`src/rtl/kb_pkg.sv`:
```
`default_nettype none
// +--------------------------------------------------------------------+
// | kb_pkg : shared types and constants for the PS/2 keyboard receiver |
// | Rev 1.0                                                            |
// +--------------------------------------------------------------------+
package kb_pkg;

  typedef enum logic [1:0] {
    IDLE   = 2'd0,
    DATA   = 2'd1,
    PARITY = 2'd2,
    STOP   = 2'd3
  } kb_state_e;

  localparam logic [7:0] KB_PREFIX_EXT = 8'hE0;
  localparam logic [7:0] KB_PREFIX_BRK = 8'hF0;
  localparam int         KB_EVT_W      = 10;

endpackage
`default_nettype wire

```
`src/rtl/kb_event_fifo.sv`:
```
`default_nettype none
// +--------------------------------------------------------------------+
// | kb_event_fifo : first-word-fall-through event FIFO, sticky overflow |
// | Rev 1.0                                                            |
// +--------------------------------------------------------------------+
module kb_event_fifo #(
  parameter int WIDTH = 10,
  parameter int DEPTH = 8
) (
  input  logic                           i_clk,
  input  logic                           i_rst_n,
  input  logic                           i_push,
  input  logic [WIDTH-1:0]               i_wdata,
  input  logic                           i_pop,
  input  logic                           i_clr_ovf,
  output logic [WIDTH-1:0]               o_rdata,
  output logic                           o_empty,
  output logic                           o_full,
  output logic [$clog2(DEPTH+1)-1:0]     o_count,
  output logic                           o_overflow
);

  localparam int AW = $clog2(DEPTH);
  localparam int CW = $clog2(DEPTH+1);

  logic [WIDTH-1:0] r_mem [DEPTH];
  logic [AW-1:0]    r_wr_ptr;
  logic [AW-1:0]    r_rd_ptr;
  logic [CW-1:0]    r_count;
  logic             r_overflow;

  logic w_empty;
  logic w_full;
  logic w_pop;
  logic w_push;

  assign w_empty = (r_count == '0);
  assign w_full  = (r_count == CW'(DEPTH));
  assign w_pop   = i_pop && !w_empty;
  // A pop frees a slot on the same edge, so a push into a full FIFO still lands.
  assign w_push  = i_push && (!w_full || w_pop);

  always_ff @(posedge i_clk or negedge i_rst_n) begin
    if (!i_rst_n) begin
      for (int i = 0; i < DEPTH; i++) r_mem[i] <= '0;
      r_wr_ptr   <= '0;
      r_rd_ptr   <= '0;
      r_count    <= '0;
      r_overflow <= 1'b0;
    end else begin
      if (w_push) begin
        r_mem[r_wr_ptr] <= i_wdata;
        r_wr_ptr        <= r_wr_ptr + AW'(1);
      end
      if (w_pop) r_rd_ptr <= r_rd_ptr + AW'(1);
      case ({w_push, w_pop})
        2'b10:   r_count <= r_count + CW'(1);
        2'b01:   r_count <= r_count - CW'(1);
        default: r_count <= r_count;
      endcase
      if (i_push && w_full && !w_pop) r_overflow <= 1'b1;
      else if (i_clr_ovf)             r_overflow <= 1'b0;
    end
  end

  assign o_rdata    = r_mem[r_rd_ptr];
  assign o_empty    = w_empty;
  assign o_full     = w_full;
  assign o_count    = r_count;
  assign o_overflow = r_overflow;

endmodule
`default_nettype wire

```
`src/rtl/ps2_kb_rx_fifo.sv`:
```
`default_nettype none
// +--------------------------------------------------------------------+
// | ps2_kb_rx_fifo : PS/2 keyboard receiver with prefix folding + FIFO  |
// | Rev 2.0                                                            |
// +--------------------------------------------------------------------+
module ps2_kb_rx_fifo
  import kb_pkg::*;
#(
  parameter int FIFO_DEPTH     = 8,
  parameter int FILTER_LEN     = 4,
  parameter int TIMEOUT_CYCLES = 50000
) (
  input  logic                              i_clk,
  input  logic                              i_rst_n,
  input  logic                              i_data,
  input  logic                              i_sclk,
  input  logic                              i_rd_en,
  input  logic                              i_clr_ovf,
  output logic                              o_done,
  output logic [7:0]                        o_frame_data,
  output logic [KB_EVT_W-1:0]               o_rd_data,
  output logic                              o_empty,
  output logic                              o_full,
  output logic [$clog2(FIFO_DEPTH+1)-1:0]   o_count,
  output logic                              o_frame_err,
  output logic                              o_overflow
);

  localparam int FLT_W = $clog2(FILTER_LEN+1);
  localparam int TMO_W = $clog2(TIMEOUT_CYCLES+1);

  logic             r_sclk_s1, r_sclk_s2;
  logic             r_data_s1, r_data_s2;
  logic             r_sclk_f, r_sclk_f_q;
  logic [FLT_W-1:0] r_flt_cnt;
  logic             w_fall;

  kb_state_e        r_state;
  logic [2:0]       r_bitcnt;
  logic [7:0]       r_shreg;
  logic             r_parity;
  logic [TMO_W-1:0] r_tmo_cnt;
  logic             r_done;
  logic             r_frame_err;
  logic [7:0]       r_frame_data;

  logic                r_ext, r_brk;
  logic                w_push;
  logic [KB_EVT_W-1:0] w_evt;

  // Idle PS/2 lines are high, so the conditioning flops reset high.
  always_ff @(posedge i_clk or negedge i_rst_n) begin
    if (!i_rst_n) begin
      r_sclk_s1  <= 1'b1;
      r_sclk_s2  <= 1'b1;
      r_data_s1  <= 1'b1;
      r_data_s2  <= 1'b1;
      r_sclk_f   <= 1'b1;
      r_sclk_f_q <= 1'b1;
      r_flt_cnt  <= '0;
    end else begin
      r_sclk_s1  <= i_sclk;
      r_sclk_s2  <= r_sclk_s1;
      r_data_s1  <= i_data;
      r_data_s2  <= r_data_s1;
      r_sclk_f_q <= r_sclk_f;
      if (r_sclk_s2 != r_sclk_f) begin
        if (r_flt_cnt == FLT_W'(FILTER_LEN-1)) begin
          r_sclk_f  <= r_sclk_s2;
          r_flt_cnt <= '0;
        end else begin
          r_flt_cnt <= r_flt_cnt + FLT_W'(1);
        end
      end else begin
        r_flt_cnt <= '0;
      end
    end
  end

  assign w_fall = r_sclk_f_q && !r_sclk_f;

  always_ff @(posedge i_clk or negedge i_rst_n) begin
    if (!i_rst_n) begin
      r_state      <= IDLE;
      r_bitcnt     <= '0;
      r_shreg      <= '0;
      r_parity     <= 1'b0;
      r_tmo_cnt    <= '0;
      r_done       <= 1'b0;
      r_frame_err  <= 1'b0;
      r_frame_data <= '0;
    end else begin
      r_done      <= 1'b0;
      r_frame_err <= 1'b0;
      if (r_state == IDLE) begin
        r_tmo_cnt <= '0;
        if (w_fall && !r_data_s2) begin
          r_state  <= DATA;
          r_bitcnt <= '0;
        end
      end else if (w_fall) begin
        r_tmo_cnt <= '0;
        case (r_state)
          DATA: begin
            r_shreg  <= {r_data_s2, r_shreg[7:1]};
            r_bitcnt <= r_bitcnt + 3'd1;
            if (r_bitcnt == 3'd7) r_state <= PARITY;
          end
          PARITY: begin
            r_parity <= r_data_s2;
            r_state  <= STOP;
          end
          default: begin
            r_state <= IDLE;
            if (r_data_s2 && (^{r_shreg, r_parity})) begin
              r_done       <= 1'b1;
              r_frame_data <= r_shreg;
            end else begin
              r_frame_err  <= 1'b1;
            end
          end
        endcase
      end else if (r_tmo_cnt == TMO_W'(TIMEOUT_CYCLES-1)) begin
        r_state     <= IDLE;
        r_frame_err <= 1'b1;
        r_tmo_cnt   <= '0;
      end else begin
        r_tmo_cnt <= r_tmo_cnt + TMO_W'(1);
      end
    end
  end

  // Prefix bytes only arm flags; the next ordinary byte carries and clears them.
  always_ff @(posedge i_clk or negedge i_rst_n) begin
    if (!i_rst_n) begin
      r_ext <= 1'b0;
      r_brk <= 1'b0;
    end else if (r_frame_err) begin
      r_ext <= 1'b0;
      r_brk <= 1'b0;
    end else if (r_done) begin
      if (r_frame_data == KB_PREFIX_EXT) begin
        r_ext <= 1'b1;
      end else if (r_frame_data == KB_PREFIX_BRK) begin
        r_brk <= 1'b1;
      end else begin
        r_ext <= 1'b0;
        r_brk <= 1'b0;
      end
    end
  end

  assign w_push = r_done && (r_frame_data != KB_PREFIX_EXT) && (r_frame_data != KB_PREFIX_BRK);
  assign w_evt  = {r_brk, r_ext, r_frame_data};

  kb_event_fifo #(
    .WIDTH (KB_EVT_W),
    .DEPTH (FIFO_DEPTH)
  ) u_fifo (
    .i_clk      (i_clk),
    .i_rst_n    (i_rst_n),
    .i_push     (w_push),
    .i_wdata    (w_evt),
    .i_pop      (i_rd_en),
    .i_clr_ovf  (i_clr_ovf),
    .o_rdata    (o_rd_data),
    .o_empty    (o_empty),
    .o_full     (o_full),
    .o_count    (o_count),
    .o_overflow (o_overflow)
  );

  assign o_done       = r_done;
  assign o_frame_err  = r_frame_err;
  assign o_frame_data = r_frame_data;

endmodule
`default_nettype wire

```
`config.mk`:
```
export PLATFORM = asap7
export DESIGN_NAME = ps2_kb_rx_fifo
export DESIGN_NICKNAME = d
export VERILOG_FILES = /design/src/rtl/kb_pkg.sv /design/src/rtl/kb_event_fifo.sv /design/src/rtl/ps2_kb_rx_fifo.sv
export SDC_FILE = /design/constraint.sdc
export NUM_CORES = 1
export LEC_CHECK = 0
export ABC_AREA = 1
export ABC_CLOCK_PERIOD_IN_PS = 540
export BUFFER_PORTS_ARGS = -buffer_cell BUFx2_ASAP7_75t_R
export CAP_MARGIN = 0
export CORE_UTILIZATION = 55
export CORNER = TC
export DETAILED_ROUTE_END_ITERATION = 10
export PLACE_DENSITY = 0.74
export SLEW_MARGIN = 20
export SYNTH_ARGS = -nofsm -noshare
export SYNTH_HDL_FRONTEND = slang
export SYNTH_SLANG_ARGS = --single-unit
```
`constraint.sdc`:
```
# times in ps, capacitances in fF
create_clock -name i_clk -period 540 [get_ports i_clk]
set_input_delay 108 -clock i_clk [delete_from_list [all_inputs] [get_ports i_clk]]
set_output_delay 108 -clock i_clk [all_outputs]
set_load 2 [all_outputs]
```
==> results of run 1 <==
==> synth_stat cells <==
library cell,n,area share [%]
TIEHIx1,1,0.038
XNOR2x2,3,0.42
AO21x1,146,11
AND4x1,6,0.54
OA211x2,6,0.61
INVx3,1,0.064
AOI21x1,15,1.5
OA221x2,8,1.6
INVx6,1,0.10
INVx2,6,0.31
DFFASRHQNx1,142,47
AND2x2,12,0.92
AND3x1,18,1.4
OAI22x1,1,0.13
AOI22x1,8,1.0
BUFx12f,4,0.92
NAND2x1,101,7.7
OAI21x1,15,1.5
XOR2x2,15,2.1
NAND3x1,10,1.4
OA21x2,13,1.2
OR3x2,1,0.089
NOR2x2,1,0.13
NOR2x1,37,2.8
FAx1,1,0.18
OR2x2,2,0.15
AO221x1,2,0.26
INVx1,69,2.6
BUFx6f,3,0.38
BUFx3,3,0.23
OR4x1,1,0.089
OR3x1,91,7.0
NAND2x2,1,0.13
AND3x4,2,0.36
NOR3x1,3,0.42
BUFx2,46,2.9
BUFx4f,4,0.41
==> layer usage <==
metal	global-route usage, %	wire length, um
M5	1.78	31
M6	0	0
M7	0	0
M3	21.8	1160
M2	23.9	781
M4	3.09	241
==> how the worst max path moves through the flow <==
stage / endpoint / slack [ps] / depth (start not counted)
2_1_floorplan: o_rd_data[1] / 188 / 7
3_3_place_gp: o_rd_data[4] / 147 / 7
3_5_place_dp: o_rd_data[4] / 140 / 7
6_report: o_rd_data[4] / 51 / 7
4_1_cts: o_rd_data[4] / 51 / 7
5_1_grt: o_rd_data[4] / 35 / 7
==> layout by cell type, fill, tap and decap left out, drive strengths merged <==
master	synthesis	routed
OA221	8	8
AOI22	8	8
DFFASRHQN	142	142
NAND3	10	10
AND2	12	12
OR4	1	1
TIEHI	1	142
AO221	2	2
OR2	2	2
AND4	6	6
NOR2	38	38
OA211	6	6
BUF	60	61
AOI21	15	15
AO21	146	146
OA21	13	13
INV	77	85
XOR2	15	15
XNOR2	3	3
OAI22	1	1
OAI21	15	15
NOR3	3	3
OR3	92	92
NAND2	102	102
AND3	20	20
FA	1	1
==> cells by family after synthesis <==
group | count (synthesis) | synth area share (%)
DFF | 142 | 47.1
other | 1 | 0.0383
xor gates and xnor gates | 18 | 2.53
buffers and inverters | 137 | 7.99
adders and majority gates | 1 | 0.179
AOI/OAI and AO/OA | 214 | 19.0
and+or+nand+nor | 286 | 23.1
==> power breakdown <==
part           internal [mW]  total (mW)  switching, mW
registers              0.348       0.401         0.0524
logic                  0.251       0.559          0.308
clock network          0.173       0.297          0.125
total                  0.772        1.26          0.485
==> per-stage QoR <==
step	total power [mW]	cell area [sq um]	utilization (%)	std cells	hold WS, ps
after CTS	1.26	126	61.3	1055	22.6
final	1.26	126	61.3	1055	23.9
after global routing	1.30	126	61.3	1055	18.0
after floorplan	0.893	120	-	940	46.6
after global placement	0.961	121	58.8	1023	46.8
after detailed placement	0.965	121	58.8	1023	48.4
==> worst register-to-register path, stage by stage (launching register included) <==
cell and delay, ps:
DFFASRHQNx1 95, INVx2 18, AND4x1 23, AOI21x1 34, AND3x4 74, INVx3 71
OR3x1 59, NAND2x1 14
==> final cells by class <==
type	count	share of cell area, %
Tie cell	142	4.93
Inverter	77	2.82
Tap cell	106	2.45
Sequential cell	142	42.7
Clock buffer	24	3.53
Clock inverter	8	0.509
Timing Repair Buffer	37	2.31
Multi-Input combinational cell	519	40.7
==> registers in the layout, summed over array words and instances, names as in the netlist, 2 cells and up <==
name / count
u_fifo.r_wr_ptr: 3
o_frame_data: 8
r_tmo_cnt: 16
u_fifo.r_mem: 80
r_shreg: 8
r_bitcnt: 3
r_flt_cnt: 3
r_state: 2
u_fifo.o_count: 4
u_fifo.r_rd_ptr: 3
==> results.sh, run 1 <==
export IMPL_synth_seq_cells=142
export IMPL_post_cts_setup_buffers=0
export IMPL_endpoint_kind="primary output"
export IMPL_fin_setup_tns_ps=0
export IMPL_die_x_um=16.4
export IMPL_port_buffers=32
export IMPL_clk_latency_ps=85
export IMPL_hp_class="input port to flop"
export IMPL_hold_path_depth=1
export IMPL_r2r_start="o_frame_data[7]"
export IMPL_power_density_nw_per_um2=9980
export IMPL_grt_max_degree=75
export IMPL_drc=0
export IMPL_cts_hold_buf=0
export IMPL_die_height_um=16.4
export IMPL_worstSetupStartpointType="flop"
export IMPL_worstPathArrival_ps=381
export IMPL_fin_nets=943
export IMPL_seq_area_sq_um=53.8
export IMPL_seq_area_frac_synth_pct=47.1
export IMPL_dp_worst_setup_slack_ps=140
export IMPL_slew_violations=0
export IMPL_period_needed_ps=489
export IMPL_avgSynthCellArea_sq_um=0.143
export IMPL_routabilityCongestion=0.569
export IMPL_drt_initial_drc_count=196
export IMPL_hpwl_mm=1.41
export IMPL_tightest_slew_ps=230
export IMPL_grt_pass1_wl_mm=3.51
export IMPL_whs_endpoint="r_sclk_s1"
export IMPL_synth_area_sq_um=114
export IMPL_crit_required_ps=432
export IMPL_hold_viol_final=0
export IMPL_worst_path_buf_inv=4
export IMPL_vias=7595
export IMPL_rsz0062_at_grt="false"
export IMPL_syn_to_final_growth_pct=10.2
export IMPL_relSlewSlack_pct=28.2
export IMPL_cts_buffer_depth=2
export IMPL_clock_sinks=142
export IMPL_crit_family="buffers and inverters"
export IMPL_critPathMostFrequentCell="BUFx3"
export IMPL_pin_count=33
export IMPL_synth_distinct_cells=37
export IMPL_crit_fanout=27
export IMPL_cts_root_buf="BUFx4"
export IMPL_max_freq_ghz=2.05
export IMPL_firstDrtPassIters=4
export IMPL_reg2reg_depth=7
export IMPL_fillers=1094
export IMPL_critPathSlowestCell="DFFASRHQNx1"
export IMPL_cts_resized_gates=0
export IMPL_rr_endpoint="u_fifo.r_mem[51]"
export IMPL_p_leak_nw=88.9
export IMPL_status="complete, no violations"
export IMPL_start_util_pct=55.6
export IMPL_antennaDiodeCount=0
export IMPL_final_layout_size_suffix_gt1_share_pct=14.9
export IMPL_crit_type="flop to primary output"
export IMPL_grt_pass1_vias=6840
export IMPL_setup_slack_ps=51.3
export IMPL_fp_row_count=53
export IMPL_via_per_inst=7.20
export IMPL_die_area_sq_um=269
export IMPL_cts_buffers=17
export IMPL_overflow=0
export IMPL_crit_start="u_fifo.r_rd_ptr[0]"
export IMPL_worstPathCellList="BUFx3 > NOR2x1 > INVx1 > BUFx3 > OA221x2 > AOI22x1 > BUFx2"
export IMPL_min_from="i_sclk"
export IMPL_clk_pin_slew_ps=16
export IMPL_reg2reg_slack_ps=131
export IMPL_peakVddDrop_mv=3.08
export IMPL_multi_input_area_sq_um=51.3
export IMPL_drtAntennaViolNets=0
export IMPL_fin_crit_sh_pct=90.5
export IMPL_skew_ps=5.20
export IMPL_routedWlPerCell_um=2.10
export IMPL_netlist_instances=799
export IMPL_yosys_warnings=1
export IMPL_setup_viol=0
export IMPL_cts_tree="done"
export IMPL_core_area_sq_um=206
export IMPL_grtUsageTotal_pct=10.4
export IMPL_slowest_delay_ps=61
export IMPL_totalWireLength_mm=2.22
export IMPL_drv_cap=0
export IMPL_htreeDepth=4
No activity file was read; power rests on OpenSTA's default activity.
==> run 2: changes to the inputs <==
- ABC_CLOCK_PERIOD_IN_PS: 540 -> 552
- SLEW_MARGIN: 20 -> 10
- clock period: 540 -> 552 ps (I/O delays scaled with it)
==> results.sh, run 2 (synthesis results as in run 1) <==
export IMPL_status="complete, no violations"
export IMPL_fillers=1105
export IMPL_crit_type="flop to primary output"
export IMPL_skew_ps=5.71
export IMPL_fp_row_count=53
export IMPL_die_area_sq_um=269
export IMPL_fin_crit_sh_pct=95.9
export IMPL_most_common_layout_cells="AO21x1 (146), DFFASRHQNx1 (142), TIEHIx1 (142)"
export IMPL_final_layout_size_suffix_gt1_share_pct=14.9
export IMPL_hpwl_mm=1.46
export IMPL_htreeDepth=4
export IMPL_endpoint_kind="primary output"
export IMPL_top_register="u_fifo.r_mem"
export IMPL_cts_root_buf="BUFx4"
export IMPL_clock_sinks=142
export IMPL_firstDrtPassIters=4
export IMPL_syn_to_final_growth_pct=10.3
export IMPL_hold_viol_final=0
export IMPL_clk_latency_ps=85
export IMPL_peakVddDrop_mv=3.18
export IMPL_period_needed_ps=530
export IMPL_grt_max_degree=78
export IMPL_hold_path_depth=1
export IMPL_crit_fanout=16
export IMPL_worstSetupStartpointType="flop"
export IMPL_tightest_slew_ps=252
export IMPL_routedWlPerCell_um=2.10
export IMPL_final_common_cell="AO21x1"
export IMPL_grtUsageTotal_pct=10.4
export IMPL_cts_resized_gates=0
export IMPL_cts_hold_buf=0
export IMPL_rsz0062_at_grt="false"
export IMPL_antennaDiodeCount=0
export IMPL_reg2reg_depth=7
export IMPL_via_per_inst=7.24
export IMPL_vias=7635
export IMPL_cts_buffer_depth=2
export IMPL_drtAntennaViolNets=0
export IMPL_post_cts_setup_buffers=0
export IMPL_relSlewSlack_pct=21.1
export IMPL_die_height_um=16.4
export IMPL_place_area_sq_um=121
export IMPL_cts_tree="done"
export IMPL_grt_pass1_wl_mm=3.56
export IMPL_postLayoutCoreUtil_pct=61.4
export IMPL_fin_setup_tns_ps=0
export IMPL_largest_register_ffs=80
export IMPL_start_util_pct=55.6
export IMPL_max_freq_ghz=1.89
export IMPL_crit_required_ps=442
export IMPL_core_area_sq_um=206
export IMPL_grt_pass1_vias=7064
export IMPL_clk_pin_slew_ps=16
export IMPL_hp_class="input port to flop"
export IMPL_drc=0
export IMPL_worstPathArrival_ps=419
export IMPL_pin_count=33
export IMPL_fin_nets=943
export IMPL_die_x_um=16.4
export IMPL_cts_buffers=17
export IMPL_drt_initial_drc_count=256
export IMPL_setup_viol=0
export IMPL_port_buffers=32
export IMPL_largestRegisters="u_fifo.r_mem (80), r_tmo_cnt (16)"
export IMPL_p_leak_nw=89.1
export IMPL_overflow=0
export IMPL_totalWireLength_mm=2.22
export IMPL_routabilityCongestion=0.578
export IMPL_power_density_nw_per_um2=9800
export IMPL_drv_cap=0
export IMPL_design_area_sq_um=126
export IMPL_slew_violations=0
run 2: cell count changes in the layout (fill, tap and decap cells not counted), sizes merged:
| cell | delta |
|---|---|
| BUF | +1 |
| INV | -1 |
run 2: final cells by class:
class | count | area, sq um | share of cell area [%]
Tap cell | 106 | 3.09 | 2.45
Clock buffer | 25 | 4.62 | 3.66
Tie cell | 142 | 6.21 | 4.92
Clock inverter | 7 | 0.598 | 0.474
Multi-Input combinational cell | 519 | 51.3 | 40.7
Inverter | 77 | 3.56 | 2.82
Timing Repair Buffer | 37 | 2.92 | 2.31
Sequential cell | 142 | 53.8 | 42.7
run 2: worst paths after layout:
| check | end | slack [ps] | start |
|---|---|---|---|
| setup reg to reg | u_fifo.r_mem[36] | 146 | o_frame_data[5] |
| hold / removal | r_sclk_s1 | 26 | i_sclk |
| hold reg to reg | r_data_s2 | 46 | r_data_s1 |
| max in group asynchronous | r_parity | 352 | i_rst_n |
| min in group asynchronous | u_fifo.r_mem[49] | 47 | i_rst_n |
| setup / recovery | o_rd_data[1] | 22 | u_fifo.r_rd_ptr[0] |
run 2: metal layers:
layer | wire length [um] | track usage [%] | vias up | part of all wire (%)
M5 | 32 | 1.98 | 2 | 1.4
M2 | 767 | 23.8 | 4309 | 35
M3 | 1170 | 22.3 | 496 | 53
M6 | 0 | 0 | 0 | 0
M4 | 246 | 2.78 | 40 | 11
M1 | - | - | 2788 | -
M7 | 0 | 0 | - | 0
run 2: metrics by stage:
stage / hold slack [ps] / setup slack [ps] / power (mW) / instances
floorplan: 46.6 / 197 / 0.874 / 940
global placement: 47.0 / 121 / 0.939 / 1023
detailed placement: 47.9 / 115 / 0.944 / 1023
CTS: 24.7 / 25.7 / 1.24 / 1055
global route: 20.6 / 4.05 / 1.28 / 1055
finish: 25.7 / 22.4 / 1.24 / 1055
run 2: critical path: stages (launching register included):
cell         delay, ps
DFFASRHQNx1         93
INVx1               30
NOR2x1              21
INVx1               77
OA21x2              46
OA21x2              23
AOI22x1             11
BUFx2               31
run 2: power by group:
group | internal, mW | switching, mW
clock network | 0.175 | 0.122
logic | 0.244 | 0.294
registers | 0.341 | 0.0601
total | 0.760 | 0.476
